$ cat config.mk
export PLATFORM = ihp-sg13g2
export DESIGN_NAME = rptr_fwft_handler
export DESIGN_NICKNAME = d
export VERILOG_FILES = /design/src/rtl/fifo_pkg.sv /design/src/rtl/fwft_out_stage.sv /design/src/rtl/rptr_fwft_handler.sv
export SDC_FILE = /design/constraint.sdc
export NUM_CORES = 1
export LEC_CHECK = 0
export BUFFER_PORTS_ARGS = -buffer_cell sg13g2_buf_4
export CORE_MARGIN = 17
export CORE_UTILIZATION = 34
export DETAILED_ROUTE_END_ITERATION = 12
export PLACE_DENSITY_LB_ADDON = 0.05
export REMOVE_ABC_BUFFERS = 1
export SETUP_SLACK_MARGIN = 0.3
export SLEW_MARGIN = 20
export SYNTH_ARGS = -nofsm -noshare
export SYNTH_HDL_FRONTEND = slang
export SYNTH_HIERARCHICAL = 1
export SYNTH_SLANG_ARGS = --single-unit
$ cat constraint.sdc
create_clock -name rclk -period 2.1 [get_ports rclk]
set_input_delay 0.105 -clock rclk [delete_from_list [all_inputs] [get_ports rclk]]
set_output_delay 0.105 -clock rclk [all_outputs]
set_load 0.02 [all_outputs]
$ cat src/rtl/fifo_pkg.sv
// -----------------------------------------------------------------------------
// fifo_pkg
// Shared definitions for the asynchronous FIFO pointer handlers.
//   PTR_WIDTH_DEF / DATA_WIDTH_DEF : default address and data widths
//   PTR_MAX                        : widest pointer the Gray helpers accept
//   bin2gray / gray2bin            : pointer code conversions, used by both
//                                    the read- and write-pointer handlers.
// Callers zero-extend a narrower pointer to PTR_MAX bits and truncate the
// result with a size cast. Zero upper bits leave the lower bits of both
// conversions unchanged.
// -----------------------------------------------------------------------------
package fifo_pkg;

  localparam int PTR_WIDTH_DEF  = 3;
  localparam int DATA_WIDTH_DEF = 8;
  localparam int PTR_MAX        = 16;

  function automatic logic [PTR_MAX-1:0] bin2gray(input logic [PTR_MAX-1:0] bin);
    return bin ^ (bin >> 1);
  endfunction

  function automatic logic [PTR_MAX-1:0] gray2bin(input logic [PTR_MAX-1:0] gray);
    logic [PTR_MAX-1:0] bin;
    bin[PTR_MAX-1] = gray[PTR_MAX-1];
    for (int i = PTR_MAX - 2; i >= 0; i--) begin
      bin[i] = bin[i+1] ^ gray[i];
    end
    return bin;
  endfunction

endpackage : fifo_pkg

$ cat src/rtl/fwft_out_stage.sv
// -----------------------------------------------------------------------------
// fwft_out_stage
// Two-entry first-word-fall-through buffer behind a synchronous-read memory.
// It holds the out register, the skid register and the in-flight flag, and it
// grants read credit so the buffer can never overflow.
//   clk_i, rst_i  : clock, synchronous active-high reset
//   issue_i       : a memory read is issued this cycle (data returns next cycle)
//   rd_data_i     : memory read data, valid the cycle after issue_i
//   m_ready_i     : consumer ready
//   credit_ok_o   : room for one more read issued this cycle
//   m_valid_o     : out register holds a word
//   m_data_o      : out register data
// -----------------------------------------------------------------------------
module fwft_out_stage #(
  parameter int Data_Width = 8
) (
  input  logic                  clk_i,
  input  logic                  rst_i,
  input  logic                  issue_i,
  input  logic [Data_Width-1:0] rd_data_i,
  input  logic                  m_ready_i,
  output logic                  credit_ok_o,
  output logic                  m_valid_o,
  output logic [Data_Width-1:0] m_data_o
);

  logic                  out_valid_q, out_valid_d;
  logic [Data_Width-1:0] out_data_q,  out_data_d;
  logic                  skid_valid_q, skid_valid_d;
  logic [Data_Width-1:0] skid_data_q,  skid_data_d;
  logic                  inflight_q;
  logic                  pop;
  logic [1:0]            occupancy;

  assign pop = out_valid_q && m_ready_i;

  // Words held or on their way, minus the one leaving this cycle. Fewer than
  // two means one more read can be issued without ever needing a third slot.
  // A pop implies out_valid_q, so the subtraction cannot underflow.
  assign occupancy   = {1'b0, out_valid_q} + {1'b0, skid_valid_q} + {1'b0, inflight_q}
                     - {1'b0, pop};
  assign credit_ok_o = (occupancy < 2'd2);

  // NOTE: every signal assigned here gets a default first, so no path leaves
  // one unassigned and no latch is inferred.
  always_comb begin
    out_valid_d  = out_valid_q;
    out_data_d   = out_data_q;
    skid_valid_d = skid_valid_q;
    skid_data_d  = skid_data_q;

    if (pop && skid_valid_q) begin
      // The skid word is older than any returning word: it moves to out first.
      out_valid_d  = 1'b1;
      out_data_d   = skid_data_q;
      skid_valid_d = inflight_q;
      if (inflight_q) begin
        skid_data_d = rd_data_i;
      end
    end else if (!out_valid_q || pop) begin
      // Out slot free (or freeing) and skid empty: the returning word goes to out.
      out_valid_d = inflight_q;
      if (inflight_q) begin
        out_data_d = rd_data_i;
      end
    end else if (inflight_q) begin
      // Out is stalled: park the returning word in skid.
      skid_valid_d = 1'b1;
      skid_data_d  = rd_data_i;
    end
  end

  // NOTE: state registers use non-blocking assignments so every register
  // samples the pre-edge values, independent of statement order.
  always_ff @(posedge clk_i) begin
    if (rst_i) begin
      out_valid_q  <= 1'b0;
      out_data_q   <= '0;
      skid_valid_q <= 1'b0;
      skid_data_q  <= '0;
      inflight_q   <= 1'b0;
    end else begin
      out_valid_q  <= out_valid_d;
      out_data_q   <= out_data_d;
      skid_valid_q <= skid_valid_d;
      skid_data_q  <= skid_data_d;
      inflight_q   <= issue_i;
    end
  end

  assign m_valid_o = out_valid_q;
  assign m_data_o  = out_data_q;

endmodule : fwft_out_stage

$ cat src/rtl/rptr_fwft_handler.sv
// -----------------------------------------------------------------------------
// rptr_fwft_handler
// Read-domain pointer handler of the asynchronous FIFO with a first-word-fall-
// through output stream. It advances the binary/Gray read pointers, drives the
// synchronous-read memory port and reports empty, almost-empty and occupancy.
//   rclk, rrst    : read clock, synchronous active-high reset
//   g_wptr_sync   : Gray write pointer, already synchronised into rclk
//   rd_en         : memory read strobe (combinational)
//   rd_addr       : memory read address
//   rd_data       : memory read data, valid the cycle after rd_en
//   b_rptr/g_rptr : binary / Gray read pointers (registered)
//   empty         : no unread words in the memory (registered)
//   almost_empty  : rd_level <= Almost_Empty_Th (registered)
//   rd_level      : unread words in the memory (registered)
//   m_valid/m_ready/m_data : output stream
// empty describes the memory only; a word can still sit in the output buffer.
// -----------------------------------------------------------------------------
module rptr_fwft_handler
  import fifo_pkg::*;
#(
  parameter int Ptr_Width       = PTR_WIDTH_DEF,
  parameter int Data_Width      = DATA_WIDTH_DEF,
  parameter int Almost_Empty_Th = 1
) (
  input  logic                  rclk,
  input  logic                  rrst,
  input  logic [Ptr_Width:0]    g_wptr_sync,
  output logic                  rd_en,
  output logic [Ptr_Width-1:0]  rd_addr,
  input  logic [Data_Width-1:0] rd_data,
  output logic [Ptr_Width:0]    b_rptr,
  output logic [Ptr_Width:0]    g_rptr,
  output logic                  empty,
  output logic                  almost_empty,
  output logic [Ptr_Width:0]    rd_level,
  output logic                  m_valid,
  input  logic                  m_ready,
  output logic [Data_Width-1:0] m_data
);

  localparam logic [Ptr_Width:0] AE_TH = (Ptr_Width + 1)'(Almost_Empty_Th);

  logic [Ptr_Width:0] b_rptr_q, b_rptr_d;
  logic [Ptr_Width:0] g_rptr_q, g_rptr_d;
  logic [Ptr_Width:0] rd_level_q, rd_level_d;
  logic               empty_q, empty_d;
  logic               almost_empty_q, almost_empty_d;
  logic [Ptr_Width:0] wbin;
  logic               credit_ok;

  // A read is issued whenever the memory holds a word and the output buffer
  // has a free slot for it by the time it returns.
  assign rd_en = !empty_q && credit_ok;

  assign b_rptr_d = b_rptr_q + {{Ptr_Width{1'b0}}, rd_en};
  assign g_rptr_d = (Ptr_Width + 1)'(bin2gray(PTR_MAX'(b_rptr_d)));
  assign wbin     = (Ptr_Width + 1)'(gray2bin(PTR_MAX'(g_wptr_sync)));

  // Modular difference: the extra MSB distinguishes full (2**Ptr_Width)
  // from empty (0) when the lower bits match.
  assign rd_level_d     = wbin - b_rptr_d;
  assign empty_d        = (g_rptr_d == g_wptr_sync);
  assign almost_empty_d = (rd_level_d <= AE_TH);

  always_ff @(posedge rclk) begin
    if (rrst) begin
      b_rptr_q       <= '0;
      g_rptr_q       <= '0;
      rd_level_q     <= '0;
      empty_q        <= 1'b1;
      almost_empty_q <= 1'b1;
    end else begin
      b_rptr_q       <= b_rptr_d;
      g_rptr_q       <= g_rptr_d;
      rd_level_q     <= rd_level_d;
      empty_q        <= empty_d;
      almost_empty_q <= almost_empty_d;
    end
  end

  fwft_out_stage #(
    .Data_Width (Data_Width)
  ) u_out_stage (
    .clk_i       (rclk),
    .rst_i       (rrst),
    .issue_i     (rd_en),
    .rd_data_i   (rd_data),
    .m_ready_i   (m_ready),
    .credit_ok_o (credit_ok),
    .m_valid_o   (m_valid),
    .m_data_o    (m_data)
  );

  assign rd_addr      = b_rptr_q[Ptr_Width-1:0];
  assign b_rptr       = b_rptr_q;
  assign g_rptr       = g_rptr_q;
  assign empty        = empty_q;
  assign almost_empty = almost_empty_q;
  assign rd_level     = rd_level_q;

endmodule : rptr_fwft_handler

$ cat ihp-sg13g2_excerpts/config.mk
# Some lines of ihp-sg13g2/config.mk
# The design's config.mk overrides what is set with ?=.
export DONT_USE_CELLS += \
sg13g2_lgcp_1 \
sg13g2_sighold \
sg13g2_slgcp_1 \
sg13g2_dfrbp_2
export CORE_MARGIN ?= 17.5
export PLACE_DENSITY ?= 0.65
export MIN_ROUTING_LAYER    ?= Metal2
export MAX_ROUTING_LAYER    ?= Metal5
$ cat ihp-sg13g2_excerpts/tech.lef
# Some lines of ihp-sg13g2/lef/sg13g2_tech.lef
LAYER Metal1
  TYPE ROUTING ;
  DIRECTION HORIZONTAL ;
  PITCH 0.42 ;
  WIDTH 0.16 ;
END Metal1
LAYER Metal2
  TYPE ROUTING ;
  DIRECTION VERTICAL ;
  PITCH 0.48 ;
  WIDTH 0.20 ;
END Metal2
LAYER Metal3
  TYPE ROUTING ;
  DIRECTION HORIZONTAL ;
  PITCH 0.42 ;
  WIDTH 0.20 ;
END Metal3
LAYER Metal4
  TYPE ROUTING ;
  DIRECTION VERTICAL ;
  PITCH 0.48 ;
  WIDTH 0.20 ;
END Metal4
LAYER Metal5
  TYPE ROUTING ;
  DIRECTION HORIZONTAL ;
  PITCH 0.42 ;
  WIDTH 0.20 ;
END Metal5
# Some lines of ihp-sg13g2/lef/sg13g2_stdcell.lef
SITE CoreSite
  CLASS CORE ;
  SIZE 0.48 BY 3.78 ;
END CoreSite
$ cat ihp-sg13g2_excerpts/setRC.tcl
# Some lines of ihp-sg13g2/setRC.tcl
# kohm/um and pF/um, for estimates until the routed wires are extracted.
set_layer_rc -layer Metal2 -resistance 2.53519E-03 -capacitance 1.69121E-04
set_layer_rc -layer Metal3 -resistance 1.54329E-03 -capacitance 1.82832E-04
set_layer_rc -layer Metal4 -resistance 6.31424E-04 -capacitance 1.66454E-04
set_layer_rc -layer Metal5 -resistance 6.84051E-04 -capacitance 8.57431E-05
set_wire_rc -signal -resistance 2.07259E-03 -capacitance 1.73072E-04
set_wire_rc -clock -resistance 2.48603E-03 -capacitance 1.44812E-04
$ cat ihp-sg13g2_excerpts/cells.lib
/* An excerpt, not the whole library; the values are those that the flow read. Cells: for some kinds
   of gate, the type with the most instances after synthesis of run 1. Some cells of the worst setup
   path after layout of run 1 are included. Delay tables are given for some arcs of that path, cut
   to the rows and columns near its slews and loads. Where several tables fit an arc's edges, the
   slowest sets its delay; tables that set no delay on this path are left out. The other tables are
   samples, cut to their first index points. Everything else is left out. */
/* ihp-sg13g2/lib/sg13g2_stdcell_typ_1p20V_25C.lib */
library (sg13g2_stdcell_typ_1p20V_25C) {
  delay_model : table_lookup;
  capacitive_load_unit (1,pf);
  leakage_power_unit : "1pW";
  time_unit : "1ns";
  voltage_unit : "1V";
  nom_temperature : 25;
  nom_voltage : 1.2;
  operating_conditions (sg13g2_stdcell_typ_1p20V_25C) {
    process : 1;
    temperature : 25;
    voltage : 1.2;
  }
  power_lut_template (POWER_7x7ds1) {
    variable_1 : input_transition_time;
    variable_2 : total_output_net_capacitance;
  }
  lu_table_template (TIMING_DELAY_7x7ds1) {
    variable_1 : input_net_transition;
    variable_2 : total_output_net_capacitance;
  }
  power_lut_template (passive_POWER_7x1ds1) {
    variable_1 : input_transition_time;
  }
  cell (sg13g2_a21oi_1) {
    area : 9.072;
    cell_leakage_power : 114.477;
    pin (Y) {
      direction : "output";
      function : "!((A1*A2)+B1)";
    }
    pin (A1) {
      direction : "input";
      capacitance : 0.00301392;
      rise_capacitance : 0.00298592;
      fall_capacitance : 0.00304192;
    }
    pin (A2) {
      direction : "input";
      capacitance : 0.00304949;
      rise_capacitance : 0.00309582;
      fall_capacitance : 0.00300316;
    }
    pin (B1) {
      direction : "input";
      capacitance : 0.00287829;
      rise_capacitance : 0.0029488;
      fall_capacitance : 0.00280779;
    }
  }
  cell (sg13g2_and4_1) {
    area : 14.5152;
    pin (X) {
      direction : "output";
      function : "(A*B*C*D)";
      timing () {
        related_pin : "D";
        timing_sense : positive_unate;
        timing_type : combinational;
        cell_rise (TIMING_DELAY_7x7ds1) {
          index_1 ("0.0186, 0.0966");
          index_2 ("0.001, 0.0234");
          values ( \
            "0.139669, 0.222515", \
            "0.167619, 0.250848" \
          );
        }
      }
    }
    pin (A) {
      direction : "input";
      capacitance : 0.00236977;
      rise_capacitance : 0.0023564;
      fall_capacitance : 0.00238314;
    }
    pin (B) {
      direction : "input";
      capacitance : 0.00249579;
      rise_capacitance : 0.00253026;
      fall_capacitance : 0.00246131;
    }
    pin (C) {
      direction : "input";
      capacitance : 0.00249119;
      rise_capacitance : 0.00253497;
      fall_capacitance : 0.00244741;
    }
    pin (D) {
      direction : "input";
      capacitance : 0.00249915;
      rise_capacitance : 0.00255237;
      fall_capacitance : 0.00244592;
    }
  }
  cell (sg13g2_buf_2) {
    area : 9.072;
    pin (X) {
      direction : "output";
      function : "A";
      timing () {
        related_pin : "A";
        timing_sense : positive_unate;
        timing_type : combinational;
        cell_rise (TIMING_DELAY_7x7ds1) {
          index_1 ("0.0186, 0.0966");
          index_2 ("0.001, 0.0468");
          values ( \
            "0.0560683, 0.126202", \
            "0.0935084, 0.164723" \
          );
        }
      }
    }
    pin (A) {
      direction : "input";
      capacitance : 0.00261926;
      rise_capacitance : 0.002663;
      fall_capacitance : 0.00257552;
    }
  }
  cell (sg13g2_dfrbpq_1) {
    area : 48.9888;
    cell_leakage_power : 510.516;
    pin (Q) {
      direction : "output";
      function : "IQ";
    }
    pin (CLK) {
      direction : "input";
      capacitance : 0.00276968;
      rise_capacitance : 0.00296935;
      fall_capacitance : 0.00253673;
      internal_power () {
        rise_power (passive_POWER_7x1ds1) {
          index_1 ("0.0186, 0.0966");
          values ( \
            "0.0110468, 0.0106605" \
          );
        }
      }
    }
    pin (D) {
      direction : "input";
      capacitance : 0.00141962;
      rise_capacitance : 0.00140953;
      fall_capacitance : 0.00142972;
    }
    pin (RESET_B) {
      direction : "input";
      capacitance : 0.00508666;
      rise_capacitance : 0.00509659;
      fall_capacitance : 0.00507838;
    }
    ff (IQ,IQN) {
      clear : "RESET_B'";
      clocked_on : "CLK";
      next_state : "D";
    }
  }
  cell (sg13g2_inv_1) {
    area : 5.4432;
    cell_leakage_power : 63.0032;
    pin (Y) {
      direction : "output";
      function : "!(A)";
    }
    pin (A) {
      direction : "input";
      capacitance : 0.00286745;
      rise_capacitance : 0.0029192;
      fall_capacitance : 0.00281571;
    }
  }
  cell (sg13g2_inv_4) {
    area : 10.8864;
    pin (Y) {
      direction : "output";
      function : "!(A)";
      timing () {
        related_pin : "A";
        timing_sense : negative_unate;
        timing_type : combinational;
        cell_rise (TIMING_DELAY_7x7ds1) {
          index_1 ("0.0186, 0.0966, 0.174, 0.3294");
          index_2 ("0.001, 0.0936");
          values ( \
            "0.01671, 0.0844096", \
            "0.031066, 0.126824", \
            "0.0379709, 0.16034", \
            "0.0459545, 0.212193" \
          );
        }
      }
    }
    pin (A) {
      direction : "input";
      capacitance : 0.0112211;
      rise_capacitance : 0.0114223;
      fall_capacitance : 0.0110198;
    }
  }
  cell (sg13g2_mux2_1) {
    area : 18.144;
    pin (X) {
      direction : "output";
      function : "(!S*A0)+(S*A1)";
      timing () {
        related_pin : "S";
        timing_sense : positive_unate;
        timing_type : combinational;
        when : "(!A0 * A1)";
        cell_rise (TIMING_DELAY_7x7ds1) {
          index_1 ("0.174, 0.3294, 0.6408");
          index_2 ("0.001, 0.0234");
          values ( \
            "0.136715, 0.207691", \
            "0.171314, 0.244714", \
            "0.219989, 0.299167" \
          );
        }
      }
    }
    pin (A0) {
      direction : "input";
      capacitance : 0.00278055;
      rise_capacitance : 0.00282301;
      fall_capacitance : 0.00273808;
    }
    pin (A1) {
      direction : "input";
      capacitance : 0.00288461;
      rise_capacitance : 0.0029269;
      fall_capacitance : 0.00284232;
    }
    pin (S) {
      direction : "input";
      capacitance : 0.00505031;
      rise_capacitance : 0.00509659;
      fall_capacitance : 0.00500403;
    }
  }
  cell (sg13g2_o21ai_1) {
    area : 9.072;
    cell_leakage_power : 126.64;
    pin (Y) {
      direction : "output";
      function : "!((A1+A2)*B1)";
      internal_power () {
        related_pin : "B1";
        rise_power (POWER_7x7ds1) {
          index_1 ("0.0186, 0.0966");
          index_2 ("0.001, 0.0234");
          values ( \
            "0.00172614, 0.00224959", \
            "0.00156982, 0.00200902" \
          );
        }
      }
    }
    pin (A1) {
      direction : "input";
      capacitance : 0.00337155;
      rise_capacitance : 0.00346418;
      fall_capacitance : 0.00327892;
    }
    pin (A2) {
      direction : "input";
      capacitance : 0.0033406;
      rise_capacitance : 0.00352754;
      fall_capacitance : 0.00315366;
    }
    pin (B1) {
      direction : "input";
      capacitance : 0.00320963;
      rise_capacitance : 0.00329962;
      fall_capacitance : 0.00311964;
    }
  }
}
[Word level (Yosys, flattened, before mapping)]
Cells that the tools add are included.
Word-level totals
  register bits after elaboration: 33
  input port bits: 15
  word-level logic and storage cells: 44
Cells by class
  $add $sub $neg: 5
  magnitude comparators: 2
  eq/ne operators: 2
  multiplexer cells: 11
  bitwise gates (word level): 4
  reductions and logical operators: 10
Operators with widths (number)
  $mux 8: 6
  $mux 1: 5
  $add 4x1->4: 1
  $eq 4x4->1: 1
  $le 4x1->1 const B: 1
  $reduce_and 2->1: 2
  $reduce_bool 2->1: 2
  $sub 4x4->4: 1
  $xor 4x3->4: 1
  $logic_and 1x1->1: 3
  $xor 1x1->1: 3
  $add 1x1->2: 1
  $add 2x1->2: 1
  $logic_not 1->1: 2
  $lt 2x2->1 const B: 1
  $ne 2x1->1 const B: 1
  $sub 2x1->2: 1
  $logic_or 1x1->1: 1

[Depth between registers and ports, before layout]
Gate-level depths: netlist of run 1.
  depth in word-level cells: 8
  gate-level depth with buffers: 13
  mapped depth without buffers: 11

[Hierarchy]
Netlist of run 1, hierarchy kept.
Modules (own cells, without submodules)
  rptr_fwft_handler: instances 1, cells an instance 132, area each 2010.3 µm²
  fwft_out_stage: instances 1, cells an instance 105, area each 1747.3 µm²

[Worst setup path after synthesis of run 1]
No wires, ideal clock.
  kind: register -> register
  start point: register u_out_stage.out_valid_q, in the netlist u_out_stage/m_valid_o
  end point: register rd_level_q[3], in the netlist rd_level[3]
  arrival: 1.608 ns
  required time: 1.978 ns
  setup slack: 0.371 ns
  stages on the path, launching flop included: 13
  clock period less this slack: 1.729 ns
  path through: dfrbpq_1 -> buf_8 -> nor2b_1 -> a21o_1 -> o21ai_1 -> nand2b_1 -> inv_4 -> buf_8 -> nand2_2 -> a221oi_1 -> mux2_1 -> and4_1 -> mux2_1
Between the ends
  cells in the longest elaborated chain, start to end: 7
  elaborated cells on any way between the ends: 8
Ends and longest elaborated chain
  start, declared: RTL line fwft_out_stage.sv:27  | logic out_valid_q, out_valid_d;
  start signal, assigned: RTL line fwft_out_stage.sv:83  | out_valid_q <= out_valid_d;
  $add 1x1->2: RTL line fwft_out_stage.sv:40  | assign occupancy = {1'b0, out_valid_q} + {1'b0, skid_valid_q} + {1'b0, inflight_q}
  $add 2x1->2: RTL line fwft_out_stage.sv:40
  $sub 2x1->2 *: RTL line fwft_out_stage.sv:41  | - {1'b0, pop};
  $lt 2x2->1 *: RTL line fwft_out_stage.sv:42  | assign credit_ok_o = (occupancy < 2'd2);
  named net credit_ok: RTL line rptr_fwft_handler.sv:49  | logic credit_ok;
  $logic_and 1x1->1 *: RTL line rptr_fwft_handler.sv:53  | assign rd_en = !empty_q && credit_ok;
  named net rd_en: RTL line rptr_fwft_handler.sv:28  | output logic rd_en,
  $add 4x1->4 *: RTL line rptr_fwft_handler.sv:55  | assign b_rptr_d = b_rptr_q + {{Ptr_Width{1'b0}}, rd_en};
  $sub 4x4->4 *: RTL line rptr_fwft_handler.sv:61  | assign rd_level_d = wbin - b_rptr_d;
  end signal, assigned: RTL line rptr_fwft_handler.sv:75  | rd_level_q <= rd_level_d;
  end, declared: RTL line rptr_fwft_handler.sv:45  | logic [Ptr_Width:0] rd_level_q, rd_level_d;
Mark *: on every way through the listed nets, which the timed path passes. The rest lies on a longest branch.
A chain may end at the register's enable or synchronous reset.

[Final worst setup path of run 1]
  start point: register u_out_stage.out_valid_q, in the netlist u_out_stage/m_valid_o
  end point: register rd_level_q[3], in the netlist rd_level[3]
Between the ends
  cells in the longest elaborated chain, start to end: 7
  elaborated cells on any way between the ends: 8
Ends and longest elaborated chain (RTL line)
  $add 1x1->2: fwft_out_stage.sv:40
  $add 2x1->2: fwft_out_stage.sv:40
  $sub 2x1->2 *: fwft_out_stage.sv:41
  $lt 2x2->1 *: fwft_out_stage.sv:42
  named net credit_ok: rptr_fwft_handler.sv:49
  $logic_and 1x1->1 *: rptr_fwft_handler.sv:53
  $add 4x1->4 *: rptr_fwft_handler.sv:55
  $sub 4x4->4 *: rptr_fwft_handler.sv:61
Marked as above.

[Cells and area after synthesis of run 1, for the excerpt's cell types]
Cells by type
  dfrbpq_1: number 32, area 1567.6 µm²
  o21ai_1: number 23, area 208.7 µm²
  a21oi_1: number 22, area 199.6 µm²
  inv_1: number 21, area 114.3 µm²
  mux2_1: number 8, area 145.2 µm²
  buf_2: number 3, area 27.2 µm²
  and4_1: number 1, area 14.5 µm²
  inv_4: number 1, area 10.9 µm²
  types not in the excerpt (30): number 126, area 1469.6 µm²
  total: number 237, area 3757.6 µm²

[Slew, load and delay along the final worst setup path of run 1]
With extracted wires. A load is pins plus wire; the timer also models wire resistance, so a delay can differ from the table's value at that load.
Launch
  kind: register -> register
  clock arrival at the launching flip-flop: 0.2173 ns
Arcs
  dfrbpq_1: timing arc CLK to Q, transitions rise to fall, wire delay to the input 0.0000 ns, input slew 0.0369 ns, output load 0.0052 pF, cell delay 0.1734 ns, output arrival 0.3906 ns
  nor2b_1: timing arc B_N to Y, transitions fall to fall, wire delay to the input 0.0000 ns, input slew 0.0256 ns, output load 0.0061 pF, cell delay 0.0742 ns, output arrival 0.4648 ns
  a21o_1: timing arc B1 to X, transitions fall to fall, wire delay to the input 0.0000 ns, input slew 0.0320 ns, output load 0.0038 pF, cell delay 0.1038 ns, output arrival 0.5686 ns
  o21ai_1: timing arc B1 to Y, transitions fall to rise, wire delay to the input 0.0000 ns, input slew 0.0295 ns, output load 0.0062 pF, cell delay 0.0481 ns, output arrival 0.6167 ns
  nand2b_1: timing arc B to Y, transitions rise to fall, wire delay to the input 0.0001 ns, input slew 0.0988 ns, output load 0.0173 pF, cell delay 0.1396 ns, output arrival 0.7563 ns
  inv_4: timing arc A to Y, transitions fall to rise, wire delay to the input 0.0002 ns, input slew 0.1162 ns, output load 0.0293 pF, cell delay 0.0639 ns, output arrival 0.8205 ns
  buf_2: timing arc A to X, transitions rise to rise, wire delay to the input 0.0004 ns, input slew 0.0518 ns, output load 0.0372 pF, cell delay 0.1275 ns, output arrival 0.9485 ns
  nor2_2: timing arc B to Y, transitions rise to fall, wire delay to the input 0.0003 ns, input slew 0.0848 ns, output load 0.0253 pF, cell delay 0.0836 ns, output arrival 1.0324 ns
  a221oi_1: timing arc B2 to Y, transitions fall to rise, wire delay to the input 0.0002 ns, input slew 0.0885 ns, output load 0.0135 pF, cell delay 0.2453 ns, output arrival 1.2779 ns
  mux2_1: timing arc S to X, transitions rise to rise, wire delay to the input 0.0002 ns, input slew 0.2282 ns, output load 0.0033 pF, cell delay 0.1560 ns, output arrival 1.4341 ns
  and4_1: timing arc D to X, transitions rise to rise, wire delay to the input 0.0000 ns, input slew 0.0332 ns, output load 0.0061 pF, cell delay 0.1638 ns, output arrival 1.5979 ns
  mux2_1: timing arc S to X, transitions rise to fall, wire delay to the input 0.0001 ns, input slew 0.0495 ns, output load 0.0017 pF, cell delay 0.1540 ns, output arrival 1.7520 ns
At the end point
  arrival: 1.7520 ns
  required time: 2.2030 ns
  setup slack: 0.4510 ns

==> results of run 1 <==
## through the flow
stage	instance area, um2	util (%)	setup slack [ns]	hold WS, ns	total power, mW
final	4560	42.7	0.451	0.0406	1.48
after CTS	4520	42.4	0.365	0.0329	1.50
after global routing	4560	42.7	0.304	0.0172	1.56
after global placement	4380	41.0	0.307	0.273	1.19
after detailed placement	4380	41.0	0.250	0.270	1.19
after floorplan	3670	-	0.286	0.158	1.07
## layer usage
| metal | GRT usage, % | wire (um) | up-vias |
|---|---|---|---|
| Metal5 | 0 | 0 | - |
| Metal4 | 0 | 92 | 0 |
| Metal3 | 8.12 | 3090 | 14 |
| Metal2 | 13.1 | 3850 | 771 |
| Metal1 | - | - | 951 |
## worst max-delay path: stages (launching register included)
cell and delay, ns:
dfrbpq_1 0.17, nor2b_1 0.07, a21o_1 0.10, o21ai_1 0.05, nand2b_1 0.14, inv_4 0.06
buf_2 0.13, nor2_2 0.08, a221oi_1 0.25, mux2_1 0.16, and4_1 0.16, mux2_1 0.15
## what timing repair did
item                       in CTS  in global routing
gates resized for setup         0                  4
setup endpoints to repair       2                  3
pin swaps                       0                  3
setup buffers                   2                  4
## power by group through the flow
stage	clock network [mW]	logic [mW]	registers (mW)
2_1_floorplan	0	0.133	0.933
3_3_place_gp	0	0.289	0.903
3_5_place_dp	0	0.286	0.904
4_1_cts	0.312	0.289	0.895
5_1_grt	0.343	0.319	0.898
6_report	0.297	0.290	0.895
## logic make-up after synthesis
kind of cell           Yosys count
other                            2
flip-flops                      32
multiplexers                    10
XOR/XNOR                        18
buffers and inverters           46
AND/OR/NAND/NOR                 69
AO/OA/AOI/OAI                   60
## worst max path at each step
| stage | slack (ns) | cells past startpoint | end |
|---|---|---|---|
| final | 0.45 | 11 | rd_level[3]$_SDFF_PP0_ |
| after global placement | 0.31 | 10 | almost_empty$_SDFF_PP1_ |
| after detailed placement | 0.25 | 10 | rd_level[3]$_SDFF_PP0_ |
| after CTS | 0.37 | 10 | rd_level[3]$_SDFF_PP0_ |
| after floorplan | 0.29 | 11 | almost_empty$_SDFF_PP1_ |
| after global routing | 0.30 | 12 | almost_empty$_SDFF_PP1_ |
## area by class of cell
type	instances	area, um2
inverters	25	147
clock buffers	9	131
fillers	689	6120
repair buffers	62	755
flip-flops and latches	32	1570
tie cells	32	232
multi-input cells	157	1730
## registers in the layout (all words and copies together) (netlist names)
signal                    flops
almost_empty                  1
u_out_stage/inflight_q        1
u_out_stage/m_data_o          8
g_rptr                        3
u_out_stage/skid_data_q       8
rd_level                      4
b_rptr                        4
u_out_stage/m_valid_o         1
u_out_stage/skid_valid_q      1
empty                         1
## cells in the final DEF (no fill, tap or decap), types with 2 or more instances in the layout
| cell type | synthesis | routed |
|---|---|---|
| inv_2 | 3 | 3 |
| buf_2 | 3 | 4 |
| nand2b_1 | 5 | 5 |
| nor2b_1 | 7 | 7 |
| nand2_1 | 8 | 8 |
| buf_4 | 2 | 50 |
| buf_1 | 8 | 17 |
| nand2_2 | 2 | 2 |
| dfrbpq_2 | 0 | 2 |
| mux4_1 | 2 | 2 |
| nor2_1 | 16 | 16 |
| tiehi | 2 | 32 |
| dfrbpq_1 | 32 | 30 |
| o21ai_1 | 23 | 23 |
| and3_1 | 2 | 2 |
| mux2_1 | 8 | 8 |
| a21oi_1 | 22 | 22 |
| and2_1 | 5 | 5 |
| a21o_1 | 2 | 2 |
| inv_1 | 21 | 21 |
| a221oi_1 | 11 | 11 |
| nor3_1 | 2 | 2 |
| xor2_1 | 5 | 5 |
| xnor2_1 | 13 | 13 |
| nand3_1 | 12 | 12 |
==> impl_metrics.env, run 1 <==
export IMPL_status="finished, final reports clean"
export IMPL_synth_area_per_cell_um2=15.9
export IMPL_synth_warnings=4
export IMPL_hold_class="input port to register"
export IMPL_nets=334
export IMPL_synth_xor_xnor_area_share_pct=6.95
export IMPL_synthCells=237
export IMPL_synth_compound_area_share_pct=16.5
export IMPL_regToRegSetupSlack_ns=0.45
export IMPL_pwr_share_seq_pct=60.4
export IMPL_cts_tree="built"
export IMPL_fp_dieH_um=139
export IMPL_dp_cells=302
export IMPL_ios=42
export IMPL_clockBufferDepth=2
export IMPL_finalCritPeriodShare_pct=78.5
export IMPL_grt_pass1_vias=1788
export IMPL_critPathKind="register to register"
export IMPL_clock_root_buffer="buf_4"
export IMPL_required_ns=2.20
export IMPL_yosysTopAreaCell="dfrbpq_1"
export IMPL_critical_path_arrival_ns=1.75
export IMPL_critPathMaxFanout=8
export IMPL_critPathCaptureType="register"
export IMPL_hold_end="b_rptr[2]$_SDFF_PP0_"
export IMPL_placementRows=27
export IMPL_min_path_cells=2
export IMPL_wirelength_mm=7.03
export IMPL_htreeDepth=3
export IMPL_leakage_nw=401
export IMPL_ys_top_cells_by_count="32 x dfrbpq_1, 23 x o21ai_1, 22 x a21oi_1, 21 x inv_1, 16 x nor2_1"
export IMPL_yosysMostFrequentCell="dfrbpq_1"
export IMPL_die_x_um=139
export IMPL_ys_top_cells_by_area="dfrbpq_1 42%, o21ai_1 5.6%, a21oi_1 5.3%"
export IMPL_worstReg2RegEnd="rd_level[3]$_SDFF_PP0_"
export IMPL_io_buffers=41
export IMPL_finalNonFillerCells=317
export IMPL_ys_seq_area_share_pct=41.7
export IMPL_finalMaxSlewViolations=0
export IMPL_fin_tns_setup_ns=0
export IMPL_internal_power_mw=1.17
export IMPL_cts_hold_buf=0
export IMPL_hp_start="rrst"
export IMPL_antenna_found_initial=0
export IMPL_clk_pin_slew_ns=0.04
export IMPL_synth_seq_cells=32
export IMPL_clock_skew_ns=0.00409
export IMPL_max_vdd_ir_drop_uv=3210
export IMPL_dieArea_um2=19400
export IMPL_vias=1736
export IMPL_drt_iter0_markers=81
export IMPL_netSwitchingFraction_pct=20.9
export IMPL_grt_overflow_total=0
export IMPL_rsz0062_at_grt="no"
export IMPL_r2r_cells=11
export IMPL_max_cap_violations=0
export IMPL_dr_pass1_iters=4
export IMPL_num_antenna_cells=0
export IMPL_synthMuxAreaShare_pct=5.89
export IMPL_cts_sinks=32
export IMPL_setup_viol=0
export IMPL_ys_types=38
export IMPL_startpoint="u_out_stage/m_valid_o$_SDFFE_PP0P_"
export IMPL_layout_drive_gt1_share_pct=21.5
export IMPL_power_clock_fraction_pct=20.1
export IMPL_synth_comb_area_leader="simple AND/OR/NAND/NOR gates"
export IMPL_pwr_share_comb_pct=19.6
export IMPL_drc=0
export IMPL_power_switching_mw=0.310
export IMPL_grt_max_degree=9
export IMPL_wl_per_cell_um=22.2
export IMPL_start_kind="register"
export IMPL_tightest_slew_ns=0.414
export IMPL_ys_flop_type="dfrbpq_1"
export IMPL_powerDensity_nw_per_um2=325
export IMPL_area_growth_pct=21.4
export IMPL_cts_buffers=9
export IMPL_dp_hpwl_mm=5.38
export IMPL_netlist_area_leader_share_pct=41.7
export IMPL_r2r_start="u_out_stage/m_valid_o$_SDFFE_PP0P_"
export IMPL_min_period_ns=1.65
export IMPL_grt_pass1_wl_mm=11.1
export IMPL_hold_viol=0
export IMPL_initial_utilization_pct=35.2
export IMPL_clock_fmax_mhz=606
export IMPL_ant_nets=0
export IMPL_nWellTaps=0
export IMPL_gp_congestion=0.507
export IMPL_synthSimpleGateAreaFrac_pct=16.6
export IMPL_fanout_violations=0
export IMPL_slew_headroom_pct=83.5
export IMPL_clk_latency_ns=0.22
export IMPL_track_usage_pct=5.15
export IMPL_core_area_um2=10700
export IMPL_avgViaCountPerCell=5.48
export IMPL_syn_area_um2=3760
Note: power is estimated with default switching activity, not from simulation.
==> run 2, diff against run 1 <==
Clock period 2.1 ns to 1.55 ns, I/O delays scaled along.
==> impl_metrics.env, run 2 (same netlist as run 1, synthesis figures left out) <==
export IMPL_status="finished, final reports clean"
export IMPL_final_util_pct=45.9
export IMPL_powerDensity_nw_per_um2=418
export IMPL_ios=42
export IMPL_dieArea_um2=19400
export IMPL_nWellTaps=0
export IMPL_path_buf_inv=4
export IMPL_whs_ns=0.0252
export IMPL_critPathKind="register to register"
export IMPL_gp_congestion=0.501
export IMPL_slew_headroom_pct=85.0
export IMPL_required_ns=1.65
export IMPL_final_common_cell="buf_4"
export IMPL_finalCritPeriodShare_pct=99.5
export IMPL_wl_metal3_mm=2.99
export IMPL_dr_pass1_iters=4
export IMPL_ff_latch_area_um2=1570
export IMPL_ant_nets=0
export IMPL_avgViaCountPerCell=5.24
export IMPL_grt_pass1_vias=1924
export IMPL_setup_viol=0
export IMPL_finalMaxSlewViolations=0
export IMPL_layout_common_cells="51 x buf_4, 32 x dfrbpq_1, 32 x tiehi, 32 x buf_1, 23 x o21ai_1"
export IMPL_critPathCaptureType="register"
export IMPL_critPathMaxFanout=4
export IMPL_layout_drive_gt1_share_pct=24.0
export IMPL_wirelength_mm=6.94
export IMPL_cts_tree="built"
export IMPL_dp_hpwl_mm=5.36
export IMPL_tightest_slew_ns=0.375
export IMPL_leakage_nw=386
export IMPL_nets=358
export IMPL_rsz0062_at_grt="yes"
export IMPL_nFillCells=671
export IMPL_fp_dieH_um=139
export IMPL_dr_wl_metal4_um=84
export IMPL_die_x_um=139
export IMPL_vias=1787
export IMPL_fin_tns_setup_ns=0
export IMPL_pre_cts_ws_ns=-0.0716
export IMPL_start_kind="register"
export IMPL_fanout_violations=0
export IMPL_finalNonFillerCells=341
export IMPL_grt_max_degree=9
export IMPL_wl_metal2_mm=3.86
export IMPL_initial_utilization_pct=35.2
export IMPL_hold_class="input port to register"
export IMPL_clock_fmax_mhz=648
export IMPL_clockBufferDepth=2
export IMPL_crit_family="buffers and inverters"
export IMPL_path_cells="nor2b_2 -> a21o_1 -> o21ai_1 -> nand2b_1 -> buf_2 -> inv_4 -> buf_2 -> nor2_2 -> a221oi_1 -> buf_1 -> mux2_1 -> and4_1 -> mux2_1"
export IMPL_num_antenna_cells=0
export IMPL_dp_cells=318
export IMPL_htreeDepth=3
export IMPL_drt_iter0_markers=110
export IMPL_clk_pin_slew_ns=0.04
export IMPL_clock_root_buffer="buf_4"
export IMPL_min_period_ns=1.54
export IMPL_crit_slowest_cell="dfrbpq_1"
export IMPL_multi_input_area_um2=1760
export IMPL_fin_ws_ns=0.00797
export IMPL_placed_area_um2=4490
export IMPL_max_vdd_ir_drop_uv=2070
export IMPL_report_power_total_mw=2.05
export IMPL_track_usage_pct=5.26
export IMPL_area_growth_pct=30.4
export IMPL_fin_area_um2=4900
export IMPL_clk_latency_ns=0.21
export IMPL_hold_viol=0
export IMPL_critical_path_arrival_ns=1.64
export IMPL_cts_buffers=9
export IMPL_core_area_um2=10700
export IMPL_io_buffers=41
export IMPL_antenna_found_initial=0
export IMPL_max_stage_delay_ns=0.18
export IMPL_max_cap_violations=0
export IMPL_grt_pass1_wl_mm=11.6
export IMPL_placementRows=27
export IMPL_drc=0
export IMPL_cts_sinks=32
export IMPL_clock_skew_ns=0.00253
export IMPL_grt_overflow_total=0
export IMPL_wl_per_cell_um=20.4
==> run 2: cell count changes in the layout (fill, tap and decap cells not counted), moves of 2 or more <==
cell and change:
buf_1 +15, a21oi_1 -4, a21oi_2 +4, buf_2 +3
buf_8 +3, buf_16 +2, dfrbpq_1 +2, dfrbpq_2 -2
==> run 2: worst paths after layout <==
path                                              from                              endpoint  slack [ns]  depth (start not counted)
setup / recovery    u_out_stage/m_valid_o$_SDFFE_PP0P_                rd_level[3]$_SDFF_PP0_       0.008                         13
hold / removal                                    rrst                  b_rptr[2]$_SDFF_PP0_        0.03                          2
setup reg to reg    u_out_stage/m_valid_o$_SDFFE_PP0P_                rd_level[3]$_SDFF_PP0_       0.008                         13
hold reg to reg   u_out_stage/m_data_o[4]$_SDFFE_PP0P_  u_out_stage/m_data_o[4]$_SDFFE_PP0P_        0.30                          2
==> run 2: power by group <==
group          internal (mW)  switching (mW)
Sequential              1.19          0.0232
Clock                  0.212           0.180
Combinational          0.224           0.218
==> run 2: layout make-up <==
class                           instances  area share [%]
Multi-Input combinational cell        157            35.8
Tie cell                               32            4.74
Timing Repair Buffer                   86            21.8
Inverter                               25            3.00
Clock buffer                            9            2.67
Sequential cell                        32            32.0
==> run 2: timing repair <==
| item | 4_1_cts | 5_1_grt |
|---|---|---|
| gates resized for setup | 14 | 11 |
| hold buffers | 0 | 0 |
| endpoints found under the setup margin | 7 | 11 |
| setup buffers | 10 | 4 |
| pin swaps | 8 | 9 |
==> run 2: layer usage <==
metal | up-vias | GRT usage, % | part of all wire [%]
Metal5 | - | 0 | 0
Metal4 | 0 | 0 | 1.2
Metal3 | 17 | 8.03 | 43
Metal2 | 768 | 13.7 | 56
Metal1 | 1002 | - | -
